`src/rtl/mulcyc_mul.sv`:
```
// -----------------------------------------------------------------------------
// mulcyc_mul -- iterative shift-add multiplier (one multiplier bit per cycle)
//
// Supports mul / mulh / mulhsu / mulhu through the sign_a / sign_b qualifiers.
// The operands are reduced to unsigned magnitudes and multiplied. The result
// is then negated if exactly one operand was negative.
//
// Ports
//   clk           sole clock, rising edge
//   rst           asynchronous, active-high reset
//   start         request a multiply (sampled only in IDLE)
//   flush         abort the in-flight operation (ignored in FINISH)
//   stall         downstream not ready; holds FINISH
//   sign_a/sign_b treat MULTIPLICAND / MULTIPLIER as signed when 1
//   MULTIPLICAND  operand A, MUL_WIDTH bits
//   MULTIPLIER    operand B, MUL_WIDTH bits
//   PROD_LO/HI    low / high halves of the 2*MUL_WIDTH product
//   mul_idle      high in IDLE or FINISH
//   calc_done     registered; high in every FINISH cycle
//
// Configuration
//   MULCYC_MUL_EARLY_OUT_EN  when defined, CALC exits as soon as the remaining
//                            multiplier bits are all zero. Results are the
//                            same in both builds; only the latency changes.
// -----------------------------------------------------------------------------
module mulcyc_mul #(
    parameter int MUL_WIDTH = 32
) (
    input  logic                 clk,
    input  logic                 rst,
    input  logic                 start,
    input  logic                 flush,
    input  logic                 stall,
    input  logic                 sign_a,
    input  logic                 sign_b,
    input  logic [MUL_WIDTH-1:0] MULTIPLICAND,
    input  logic [MUL_WIDTH-1:0] MULTIPLIER,
    output logic [MUL_WIDTH-1:0] PROD_LO,
    output logic [MUL_WIDTH-1:0] PROD_HI,
    output logic                 mul_idle,
    output logic                 calc_done
);

    localparam int CNT_W = $clog2(MUL_WIDTH);
    localparam logic [CNT_W-1:0] LAST_STEP = CNT_W'(MUL_WIDTH - 1);

    typedef enum logic [1:0] {
        IDLE   = 2'd0,
        CALC   = 2'd1,
        DONE   = 2'd2,
        FINISH = 2'd3
    } state_t;

    state_t                   state_reg;
    logic [2*MUL_WIDTH-1:0]   mcand_reg;   // multiplicand magnitude, shifted left each step
    logic [2*MUL_WIDTH-1:0]   acc_reg;     // running sum of partial products
    logic [MUL_WIDTH-1:0]     mplier_reg;  // multiplier magnitude, shifted right each step
    logic [CNT_W-1:0]         cnt_reg;
    logic                     neg_reg;     // final product must be negated

    // Operand conditioning. The magnitude of the most-negative value,
    // 2^(MUL_WIDTH-1), still fits in an unsigned MUL_WIDTH-bit field. The
    // unary minus therefore gives the exact magnitude for every input.
    logic                     a_neg;
    logic                     b_neg;
    logic [MUL_WIDTH-1:0]     a_mag;
    logic [MUL_WIDTH-1:0]     b_mag;
    logic [MUL_WIDTH-1:0]     mplier_shifted;
    logic                     last_step;
    logic [2*MUL_WIDTH-1:0]   acc_signed;

    assign a_neg = sign_a & MULTIPLICAND[MUL_WIDTH-1];
    assign b_neg = sign_b & MULTIPLIER[MUL_WIDTH-1];
    assign a_mag = a_neg ? (-MULTIPLICAND) : MULTIPLICAND;
    assign b_mag = b_neg ? (-MULTIPLIER) : MULTIPLIER;

    assign mplier_shifted = mplier_reg >> 1;

`ifdef MULCYC_MUL_EARLY_OUT_EN
    // Once the remaining multiplier bits are zero, no more partial products
    // can contribute to the sum.
    assign last_step = (cnt_reg == LAST_STEP) || (mplier_shifted == '0);
`else
    assign last_step = (cnt_reg == LAST_STEP);
`endif

    // Negating zero gives zero, so a zero product always stays zero.
    assign acc_signed = neg_reg ? (-acc_reg) : acc_reg;

    assign mul_idle = (state_reg == IDLE) || (state_reg == FINISH);

    always_ff @(posedge clk or posedge rst) begin
        if (rst) begin
            state_reg  <= IDLE;
            mcand_reg  <= '0;
            acc_reg    <= '0;
            mplier_reg <= '0;
            cnt_reg    <= '0;
            neg_reg    <= 1'b0;
            PROD_LO    <= '0;
            PROD_HI    <= '0;
            calc_done  <= 1'b0;
        end else begin
            case (state_reg)
                IDLE: begin
                    // Operands are re-captured every idle cycle. The start
                    // cycle therefore always latches the current inputs.
                    mcand_reg  <= {{MUL_WIDTH{1'b0}}, a_mag};
                    mplier_reg <= b_mag;
                    neg_reg    <= a_neg ^ b_neg;
                    acc_reg    <= '0;
                    cnt_reg    <= '0;
                    calc_done  <= 1'b0;
                    if (start && !flush) begin
                        state_reg <= CALC;
                    end
                end

                CALC: begin
                    if (mplier_reg[0]) begin
                        acc_reg <= acc_reg + mcand_reg;
                    end
                    mcand_reg  <= mcand_reg << 1;
                    mplier_reg <= mplier_shifted;
                    cnt_reg    <= cnt_reg + CNT_W'(1);
                    if (flush) begin
                        state_reg <= IDLE;
                    end else if (last_step) begin
                        state_reg <= DONE;
                    end
                end

                DONE: begin
                    if (flush) begin
                        // Aborted: leave the previous product visible.
                        state_reg <= IDLE;
                    end else begin
                        PROD_HI   <= acc_signed[2*MUL_WIDTH-1:MUL_WIDTH];
                        PROD_LO   <= acc_signed[MUL_WIDTH-1:0];
                        calc_done <= 1'b1;
                        state_reg <= FINISH;
                    end
                end

                FINISH: begin
                    // start and flush are deliberately ignored here. Only
                    // the consumer can release the result.
                    if (!stall) begin
                        calc_done <= 1'b0;
                        state_reg <= IDLE;
                    end
                end

                default: begin
                    state_reg <= IDLE;
                end
            endcase
        end
    end

endmodule

```
`config.mk`:
```
export PLATFORM = asap7
export DESIGN_NAME = mulcyc_mul
export DESIGN_NICKNAME = d
export VERILOG_FILES = /design/src/rtl/mulcyc_mul.sv
export SDC_FILE = /design/constraint.sdc
export NUM_CORES = 1
export LEC_CHECK = 0
export BUFFER_PORTS_ARGS = -buffer_cell BUFx2_ASAP7_75t_R
export CAP_MARGIN = 20
export CORE_UTILIZATION = 54
export CORNER = BC
export CTS_CLUSTER_DIAMETER = 5
export DETAILED_ROUTE_END_ITERATION = 6
export GPL_ROUTABILITY_DRIVEN = 0
export MAX_ROUTING_LAYER = M5
export PLACE_DENSITY = 0.74
export SLEW_MARGIN = 15
export SYNTH_ARGS = -nofsm -noshare
export SYNTH_HDL_FRONTEND = slang
export SYNTH_SLANG_ARGS = --single-unit
```
`constraint.sdc`:
```
# times in ps, capacitances in fF
create_clock -name clk -period 1298 [get_ports clk]
set_input_delay 64.9 -clock clk [delete_from_list [all_inputs] [get_ports clk]]
set_output_delay 64.9 -clock clk [all_outputs]
set_load 0.5 [all_outputs]
```
==> results of run 1 <==
==> cell families (layout without fill, tap and decap cells) <==
group	Yosys count	in the layout	share of synthesized area
AO/OA/AOI/OAI	752	752	0.2746
buffers and inverters	362	380	0.07768
adder cells (fa/ha/maj)	37	37	0.01598
other	1	233	0.0001418
XOR/XNOR	243	243	0.1267
flip-flops	233	233	0.2864
AND/OR/NAND/NOR	708	708	0.2185
==> metal layers <==
| layer | part of all wire | vias up | GRT usage | routed length [um] |
|---|---|---|---|---|
| M2 | 0.38 | 13026 | 0.3227 | 2827 |
| M6 | 0 | 0 | - | 0 |
| M1 | - | 8420 | - | - |
| M7 | 0 | - | - | 0 |
| M5 | 0.020 | 0 | 0.02089 | 150 |
| M3 | 0.48 | 1642 | 0.2547 | 3530 |
| M4 | 0.11 | 150 | 0.03115 | 841 |
==> layout by cell type, fill, tap and decap left out, types with 46 or more instances in the layout <==
| cell | instances |
|---|---|
| INVx1 | 162 |
| AND3x1 | 78 |
| BUFx2 | 143 |
| AND4x1 | 83 |
| AND2x2 | 168 |
| OR2x2 | 66 |
| OAI21x1 | 108 |
| OR3x1 | 66 |
| NOR2x1 | 46 |
| NAND2x1 | 115 |
| XOR2x2 | 118 |
| AO21x1 | 273 |
| OA21x2 | 90 |
| DFFASRHQNx1 | 233 |
| OAI22x1 | 55 |
| XNOR2x2 | 118 |
| TIEHIx1 | 233 |
| AOI21x1 | 52 |
| OA211x2 | 57 |
==> stage by stage <==
stage / worst slack (ps) / cells
global route: 926.0 / 2762
finish: 943.4 / 2762
detailed placement: 947.9 / 2694
floorplan: 790.6 / 2568
global placement: 949.7 / 2694
CTS: 946.8 / 2762
==> critical path, delay by kind of cell, from the launching register on <==
family | cells | cell delay, ps
flip-flops | 1 | 44
AND/OR/NAND/NOR | 3 | 129
AO/OA/AOI/OAI | 1 | 9
buffers and inverters | 2 | 118
==> final cells by class <==
| type | instances | area share |
|---|---|---|
| repair buffers | 148 | 0.03285 |
| well taps | 176 | 0.01538 |
| inverters | 164 | 0.02162 |
| multi-input cells | 1740 | 0.5876 |
| tie cells | 233 | 0.03053 |
| flip-flops and latches | 233 | 0.2646 |
| clock buffers | 51 | 0.03979 |
| clock inverters | 17 | 0.007600 |
==> worst min path at each step <==
stage                                 to           start
after global routing           calc_done           flush
after CTS                      calc_done           flush
final                          calc_done           flush
after global placement    mplier_reg[17]  mplier_reg[17]
after floorplan           mplier_reg[17]  mplier_reg[17]
after detailed placement     acc_reg[63]     acc_reg[63]
==> power by group through the flow <==
| stage | sequential, mW | clock [mW] | combinational [mW] |
|---|---|---|---|
| floorplan | 0.421 | 0 | 1.24 |
| global placement | 0.527 | 0 | 1.25 |
| detailed placement | 0.531 | 0 | 1.26 |
| CTS | 0.528 | 0.446 | 1.27 |
| global route | 0.538 | 0.457 | 1.32 |
| finish | 0.531 | 0.445 | 1.28 |
==> flow_metrics.py, run 1 <==
metrics = {
    "run_status": {
        "outcome": "complete, no violations",
    },
    "pwr": {
        "clkPwrFrac": 0.197,
        "finalPower_mw": 2.253,
        "p_switching_mw": 0.9095,
        "swShare": 0.4037,
        "powerDensity_nw_per_um2": 6748,
        "irDropWorstVdd_mv": 2.475,
        "power_frac_seq": 0.236,
        "p_leak_nw": 196.3,
        "comb_power_share": 0.567,
        "p_int_mw": 1.343,
    },
    "logic_synthesis": {
        "ys.flop_type": "DFFASRHQNx1",
        "synth.most_common_cell": "AO21x1",
        "synth_common_cells": "273 x AO21x1, 233 x DFFASRHQNx1, 168 x AND2x2",
        "yosysWarnings": 1,
        "synth-seq-cells": 233,
        "synthArstFlopShare": 1.000,
        "syn_inst": 2336,
        "synthTopCellsByArea": "DFFASRHQNx1 29%, AO21x1 7.7%, XNOR2x2 6.1%",
        "netlist.area_leader.share": 0.2864,
        "syn_avg_cell_area_sq_um": 0.1320,
        "syn-cell-area_sq_um": 308.4,
        "synth_cell_types": 51,
        "yosysTopAreaCell": "DFFASRHQNx1",
        "yosysSeqAreaShare": 0.2864,
    },
    "timing": {
        "hold_viol": 0,
        "hold_ws_ps": 9.721,
        "fin_crit_ps": 354.6,
        "grt_setup_unrepaired": "no",
        "relSlewSlack": 0.2576,
        "skew_ps": 8.664,
        "fmax_mhz": 2820,
        "fin_crit_sh": 0.2732,
        "setup_tns_ps": 0,
        "setup_viol": 0,
        "worst_pin_slew_ps": 237.6,
        "maxSlewViolCount": 0,
    },
    "critical_path": {
        "cp-endpoint": "acc_reg[37]",
        "crit_required_ps": 1350,
        "reg2reg_from": "state_reg[1]",
        "cp_max_fo": 67,
        "startpoint": "state_reg[1]",
        "critPathLaunchType": "flop",
        "endpoint_kind": "flop",
        "worstPathArrival_ps": 407,
        "worst-r2r-cell-count": 6,
        "crit_path_top_delay_cell": "OR3x2",
        "critical_path.cell_chain": "INVx2 > OR3x2 > BUFx3 > OR3x1 > AOI21x1 > OR3x1",
        "r2r-end": "acc_reg[37]",
        "crit_type": "reg2reg",
        "critical_path.most_common_cell": "OR3x1",
        "rrSetupSlack_ps": 943,
        "cp_slowest_stage_delay_ps": 80,
    },
    "floorplanning": {
        "num_io_pins": 137,
        "fp.dieH_um": 25.90,
        "die_w_um": 25.90,
        "die_area_sq_um": 670.7,
        "fp.coreArea_sq_um": 567.1,
        "initial_core_util": 0.5438,
        "rows": 88,
    },
    "clock_tree": {
        "hold_buffers": 0,
        "clock_sinks": 233,
        "clockBufferDepth": 3,
        "clkTransAtPathRegs_ps": 8,
        "cts_tree": "done",
        "htree_levels": 2,
        "cts_made_buffers": 38,
        "clockRootBuffer": "BUFx8",
        "clock_latency_ps": 73,
        "cts.repair.resized": 0,
        "postCtsSetupRepairBufs": 0,
    },
    "min_path": {
        "hold_depth": 2,
        "hold_path_class": "in2reg",
    },
    "final_layout": {
        "synthToLayoutAreaGrowth_pct": 8.236,
        "fill_cells": 2918,
        "layout.nets": 2630,
        "drive_gt1_frac": 0.3577,
        "ff_latch_area_sq_um": 88.33,
        "multiInputGateArea_sq_um": 196.1,
        "final_util": 0.5886,
        "final_cell_area_sq_um": 333.8,
        "antenna_cells": 0,
    },
    "route": {
        "initialDrtViolationCount": 571,
        "wl_per_cell_um": 2.661,
        "vias": 23238,
        "ant_nets": 0,
        "route.detailed.drc": 0,
        "drt_wl_total_mm": 7.349,
        "viasPerCell": 8.413,
        "drt_pass1_iterations": 4,
    },
    "grt": {
        "grt_pass1_wl_mm": 11.20,
        "grt_max_degree": 69,
        "grt_overflow": 0,
        "track_usage": 0.1677,
        "grt_pass1_vias": 20499,
    },
    "placement": {
        "placed_area_sq_um": 318.0,
        "io_buffers": 136,
        "place_hpwl_mm": 5.594,
    },
    "job": {
        "drv_cap": 0,
    },
}
(Power assumes the default switching activity.)
==> run 2: changes to the inputs <==
Clock period 1298 ps to 365 ps, I/O delays scaled along.
==> flow_metrics.py, run 2 (synthesis results as in run 1) <==
metrics = {
    "run_status": {
        "outcome": "complete, no violations",
    },
    "grt": {
        "grt_pass1_wl_mm": 11.96,
        "use_m3": 0.2790,
        "track_usage": 0.1806,
        "grt_max_degree": 97,
        "grt_overflow": 0,
        "grt_pass1_vias": 22014,
        "use_m2": 0.3321,
        "grt_busiest_layer": "M2",
        "globalRoutem4Util": 0.04385,
    },
    "timing": {
        "worst_pin_slew_ps": 236.0,
        "fin_crit_sh": 0.8994,
        "relSlewSlack": 0.2624,
        "skew_ps": 9.529,
        "fmax_mhz": 3046,
        "setup_viol": 0,
        "fin_crit_ps": 328.3,
        "grt_setup_unrepaired": "no",
        "maxSlewViolCount": 0,
        "hold_viol": 0,
        "setup_tns_ps": 0,
    },
    "floorplanning": {
        "initial_core_util": 0.5438,
        "die_area_sq_um": 670.7,
        "rows": 88,
        "die_w_um": 25.90,
        "num_io_pins": 137,
        "fp.dieH_um": 25.90,
        "fp.coreArea_sq_um": 567.1,
    },
    "final_layout": {
        "final_cell_mix": "301 x BUFx2, 273 x AO21x1, 233 x DFFASRHQNx1, 233 x TIEHIx1, 168 x AND2x2",
        "final_common_cell": "BUFx2",
        "fill_cells": 2776,
        "drive_gt1_frac": 0.4129,
        "ff_latch_area_sq_um": 88.33,
        "multiInputGateArea_sq_um": 196.1,
        "synthToLayoutAreaGrowth_pct": 15.35,
        "layout.nets": 2869,
        "instances_no_fill": 3005,
        "antenna_cells": 0,
        "final_util": 0.6273,
        "final_cell_area_sq_um": 355.7,
    },
    "clock_tree": {
        "clock_latency_ps": 75,
        "clockRootBuffer": "BUFx8",
        "clock_sinks": 233,
        "cts_tree": "done",
        "clockBufferDepth": 3,
        "htree_levels": 2,
        "clkTransAtPathRegs_ps": 10,
        "cts_made_buffers": 41,
        "postCtsSetupRepairBufs": 0,
    },
    "route": {
        "viasPerCell": 8.179,
        "drt_pass1_iterations": 7,
        "wl_m4_mm": 1.096,
        "m2_length_mm": 2.798,
        "wl_per_cell_um": 2.616,
        "ant_nets": 0,
        "route.m3.wl_mm": 3.776,
        "route.detailed.drc": 0,
        "drt_wl_total_mm": 7.861,
        "vias": 24579,
        "initialDrtViolationCount": 715,
    },
    "placement": {
        "place_hpwl_mm": 5.929,
        "dp_cells": 2769,
        "io_buffers": 136,
        "placed_area_sq_um": 325.2,
    },
    "pwr": {
        "p_leak_nw": 215.8,
        "powerDensity_nw_per_um2": 23520,
        "irDropWorstVdd_mv": 8.624,
    },
    "min_path": {
        "hold_path_class": "in2reg",
        "hold_depth": 6,
        "min_from": "MULTIPLICAND[18]",
    },
    "critical_path": {
        "worst-r2r-cell-count": 12,
        "crit_type": "reg2reg",
        "crit_required_ps": 417,
        "critPathLaunchType": "flop",
        "cp_max_fo": 7,
        "worstPathArrival_ps": 380,
        "endpoint_kind": "flop",
        "reg2reg_from": "acc_reg[1]",
        "startpoint": "acc_reg[1]",
    },
    "job": {
        "drv_cap": 0,
    },
}
## run 2: changes by cell type in the layout (fill, tap and decap cells not counted)
cell,previous run,this run
BUFx12,2,4
BUFx16f,34,36
BUFx2,143,301
BUFx3,12,76
BUFx6f,0,11
BUFx8,8,12
CKINVDCx12,0,2
CKINVDCx5p33,3,1
CKINVDCx6p67,1,5
INVx3,5,3
INVx4,2,0
INVx5,6,8
## run 2: final cells by class
type,count,area share
Multi-Input combinational cell,1740,0.5514
Sequential cell,233,0.2483
Timing Repair Buffer,384,0.08406
Clock buffer,56,0.04181
Tie cell,233,0.02865
Inverter,164,0.02037
Tap cell,176,0.01443
Clock inverter,19,0.01098
## run 2: repair_timing
| action | in CTS | in global routing |
|---|---|---|
| endpoints found under the setup margin | 0 | 0 |
| endpoints found under the hold margin | 158 | 0 |
| resized for setup | 0 | 0 |
| hold buffers | 161 | 0 |
## run 2: where the power goes
group          switching [mW]  internal [mW]  leakage [nW]
clock                   0.598           1.18          16.6
combinational            2.31           2.51           174
sequential              0.462           1.31          25.4
total                    3.37           5.00           216
## run 2: routing by layer
| layer | vias up | share of wire |
|---|---|---|
| M7 | - | 0 |
| M5 | 0 | 0.024 |
| M6 | 0 | 0 |
| M2 | 13617 | 0.36 |
| M4 | 190 | 0.14 |
| M3 | 1871 | 0.48 |
| M1 | 8901 | - |
## run 2: final timing paths
| kind | end | slack (ps) |
|---|---|---|
| min in group asynchronous | mcand_reg[45] | 6 |
| setup / recovery | acc_reg[52] | 37 |
| setup reg to reg | acc_reg[52] | 37 |
| hold / removal | mcand_reg[18] | 3 |
| hold reg to reg | mplier_reg[17] | 38 |
| max in group asynchronous | PROD_LO[13] | 237 |
## run 2: metrics by stage
stage	worst slack (ps)	total power [mW]	hold WS [ps]
final	36.72	8.367	3.117
after global routing	32.19	8.612	0.1798
after CTS	40.57	8.327	0.05164
after detailed placement	50.17	6.470	37.12
after global placement	52.21	6.420	36.74
after floorplan	49.68	5.909	19.07
## run 2: critical path, stage by stage, from the launching register on
cell and delay [ps]:
DFFASRHQNx1 44, BUFx3 21, INVx1 14, FAx1 27, MAJx2 24, OAI21x1 10
AO211x2 21, AO32x1 29, OA211x2 30, OR5x1 36, NAND3x1 16, AND3x1 20
AO21x1 12
==> run 3: changes to the inputs <==
Settings changed: CORE_UTILIZATION 54 to 40, PLACE_DENSITY 0.74 to unset, SKIP_CTS_REPAIR_TIMING set to 1.
==> flow_metrics.py, run 3 (synthesis results as in run 1) <==
metrics = {
    "run_status": {
        "outcome": "complete, no violations",
    },
    "clock_tree": {
        "cts_tree": "done",
        "clockBufferDepth": 3,
        "clockRootBuffer": "BUFx8",
        "clock_latency_ps": 81,
        "htree_levels": 2,
        "cts_made_buffers": 49,
        "clkTransAtPathRegs_ps": 9,
        "clock_sinks": 233,
    },
    "timing": {
        "grt_setup_unrepaired": "no",
        "fin_crit_sh": 0.9368,
        "relSlewSlack": 0.3597,
        "fmax_mhz": 2924,
        "fin_crit_ps": 341.9,
        "skew_ps": 11.66,
        "maxSlewViolCount": 0,
        "setup_viol": 0,
        "hold_viol": 0,
        "worst_pin_slew_ps": 204.9,
        "setup_tns_ps": 0,
    },
    "critical_path": {
        "critPathBufInv": 0,
        "endpoint_kind": "flop",
        "cp_max_fo": 8,
        "crit_required_ps": 422,
        "cp_top_family": "simple AND/OR/NAND/NOR gates",
        "critPathLaunchType": "flop",
        "worst-r2r-cell-count": 9,
        "critical_path.cell_chain": "AND5x2 > AND4x1 > AND4x1 > AND4x2 > AND5x1 > AND5x1 > AO21x1 > XOR2x1 > AO21x2",
        "crit_type": "reg2reg",
        "r2r-end": "PROD_HI[29]",
        "rrSetupSlack_ps": 23,
        "worstPathArrival_ps": 399,
        "reg2reg_from": "acc_reg[1]",
        "cp_slowest_stage_delay_ps": 61,
        "crit_path_top_delay_cell": "DFFASRHQNx1",
    },
    "grt": {
        "grt_pass1_vias": 21020,
        "grt_pass1_wl_mm": 12.10,
        "grt_overflow": 0,
        "grt_max_degree": 68,
        "track_usage": 0.1393,
    },
    "route": {
        "wl_per_cell_um": 2.638,
        "drt_wl_total_mm": 8.263,
        "ant_nets": 0,
        "viasPerCell": 7.843,
        "vias": 24564,
        "drt_pass1_iterations": 4,
        "initialDrtViolationCount": 622,
        "route.detailed.drc": 0,
    },
    "pwr": {
        "powerDensity_nw_per_um2": 24020,
        "p_leak_nw": 220.7,
        "comb_power_share": 0.560,
        "clkPwrFrac": 0.239,
        "power_frac_seq": 0.202,
        "p_switching_mw": 3.501,
        "p_int_mw": 5.229,
        "irDropWorstVdd_mv": 9.901,
        "swShare": 0.4011,
    },
    "placement": {
        "place_hpwl_mm": 6.251,
        "io_buffers": 136,
    },
    "floorplanning": {
        "fp.coreArea_sq_um": 762.9,
        "die_area_sq_um": 886.0,
        "fp.dieH_um": 29.77,
        "rows": 102,
        "num_io_pins": 137,
        "die_w_um": 29.77,
        "initial_core_util": 0.4042,
    },
    "min_path": {
        "hold_path_class": "in2async",
    },
    "final_layout": {
        "drive_gt1_frac": 0.4225,
        "final_util": 0.4764,
        "synthToLayoutAreaGrowth_pct": 17.85,
        "antenna_cells": 0,
        "final_common_cell": "BUFx2",
        "layout.nets": 2907,
        "final_cell_mix": "321 x BUFx2, 273 x AO21x1, 233 x DFFASRHQNx1, 233 x TIEHIx1, 168 x AND2x2",
    },
    "job": {
        "drv_cap": 0,
    },
}
==> run 3: changes by cell type in the layout (fill, tap and decap cells not counted) <==
| cell | previous run | this run |
|---|---|---|
| BUFx2 | 301 | 321 |
| BUFx3 | 76 | 84 |
| CKINVDCx20 | 0 | 3 |
| CKINVDCx12 | 2 | 0 |
| INVx5 | 8 | 14 |
| INVx4 | 0 | 6 |
| CKINVDCx6p67 | 5 | 2 |
| BUFx8 | 12 | 8 |
| BUFx12 | 4 | 3 |
| INVx3 | 3 | 9 |
| CKINVDCx5p33 | 1 | 2 |
| BUFx16f | 36 | 44 |
| INVx8 | 1 | 0 |
==> run 3: metal layers <==
layer | vias to the layer above | track usage | part of all wire | wire, um
M1 | 8984 | - | - | -
M2 | 13916 | 0.2690 | 0.40 | 3332
M3 | 1536 | 0.2035 | 0.47 | 3863
M4 | 128 | 0.03699 | 0.11 | 940
M5 | 0 | 0.01411 | 0.015 | 127
M6 | 0 | - | 0 | 0
M7 | - | - | 0 | 0
==> run 3: worst register-to-register path: cells and delay by family, from the launching register on <==
family	cells	stage delay [ps]
XOR/XNOR	1	16
AO/OA/AOI/OAI	2	36
AND/OR/NAND/NOR	6	208
flip-flops	1	61
==> run 3: metrics by stage <==
step,worst slack [ps],std cells,total power [mW],hold WS (ps),instance area [sq um]
2_1_floorplan,49.68,2568,5.909,19.07,318.6
6_report,23.06,3132,8.730,1.380,363.5
3_5_place_dp,34.24,2857,6.511,36.41,328.2
4_1_cts,23.50,2949,8.605,-47.04,350.1
5_1_grt,15.42,3132,9.008,0.3068,363.5
3_3_place_gp,35.71,2857,6.475,35.89,328.2
==> run 3: cell type report <==
| class | count | area [sq um] |
|---|---|---|
| tap | 256 | 7.465 |
| multi-input combinational | 1740 | 196.1 |
| timing repair buffer | 414 | 32.21 |
| clock inverter | 35 | 5.511 |
| sequential | 233 | 88.33 |
| inverter | 164 | 7.246 |
| fill | 3846 | 399.5 |
| clock buffer | 57 | 16.36 |
| tie | 233 | 10.19 |
==> run 3: power groups by stage <==
stage               sequential [mW]  clock [mW]  combinational (mW)
global placement               1.76           0                4.72
detailed placement             1.77           0                4.74
CTS                            1.75        2.10                4.75
floorplan                      1.49           0                4.42
global route                   1.78        2.15                5.07
finish                         1.76        2.09                4.88
==> run 3: how the worst max path moves through the flow <==
stage / depth (start not counted) / from / slack, ps / end
after global routing: 9 / acc_reg[1] / 15 / PROD_HI[29]
after CTS: 9 / acc_reg[1] / 23 / PROD_HI[29]
after floorplan: 9 / acc_reg[2] / 50 / PROD_HI[25]
final: 9 / acc_reg[1] / 23 / PROD_HI[29]
after global placement: 9 / acc_reg[1] / 36 / PROD_HI[29]
after detailed placement: 9 / acc_reg[1] / 34 / PROD_HI[29]
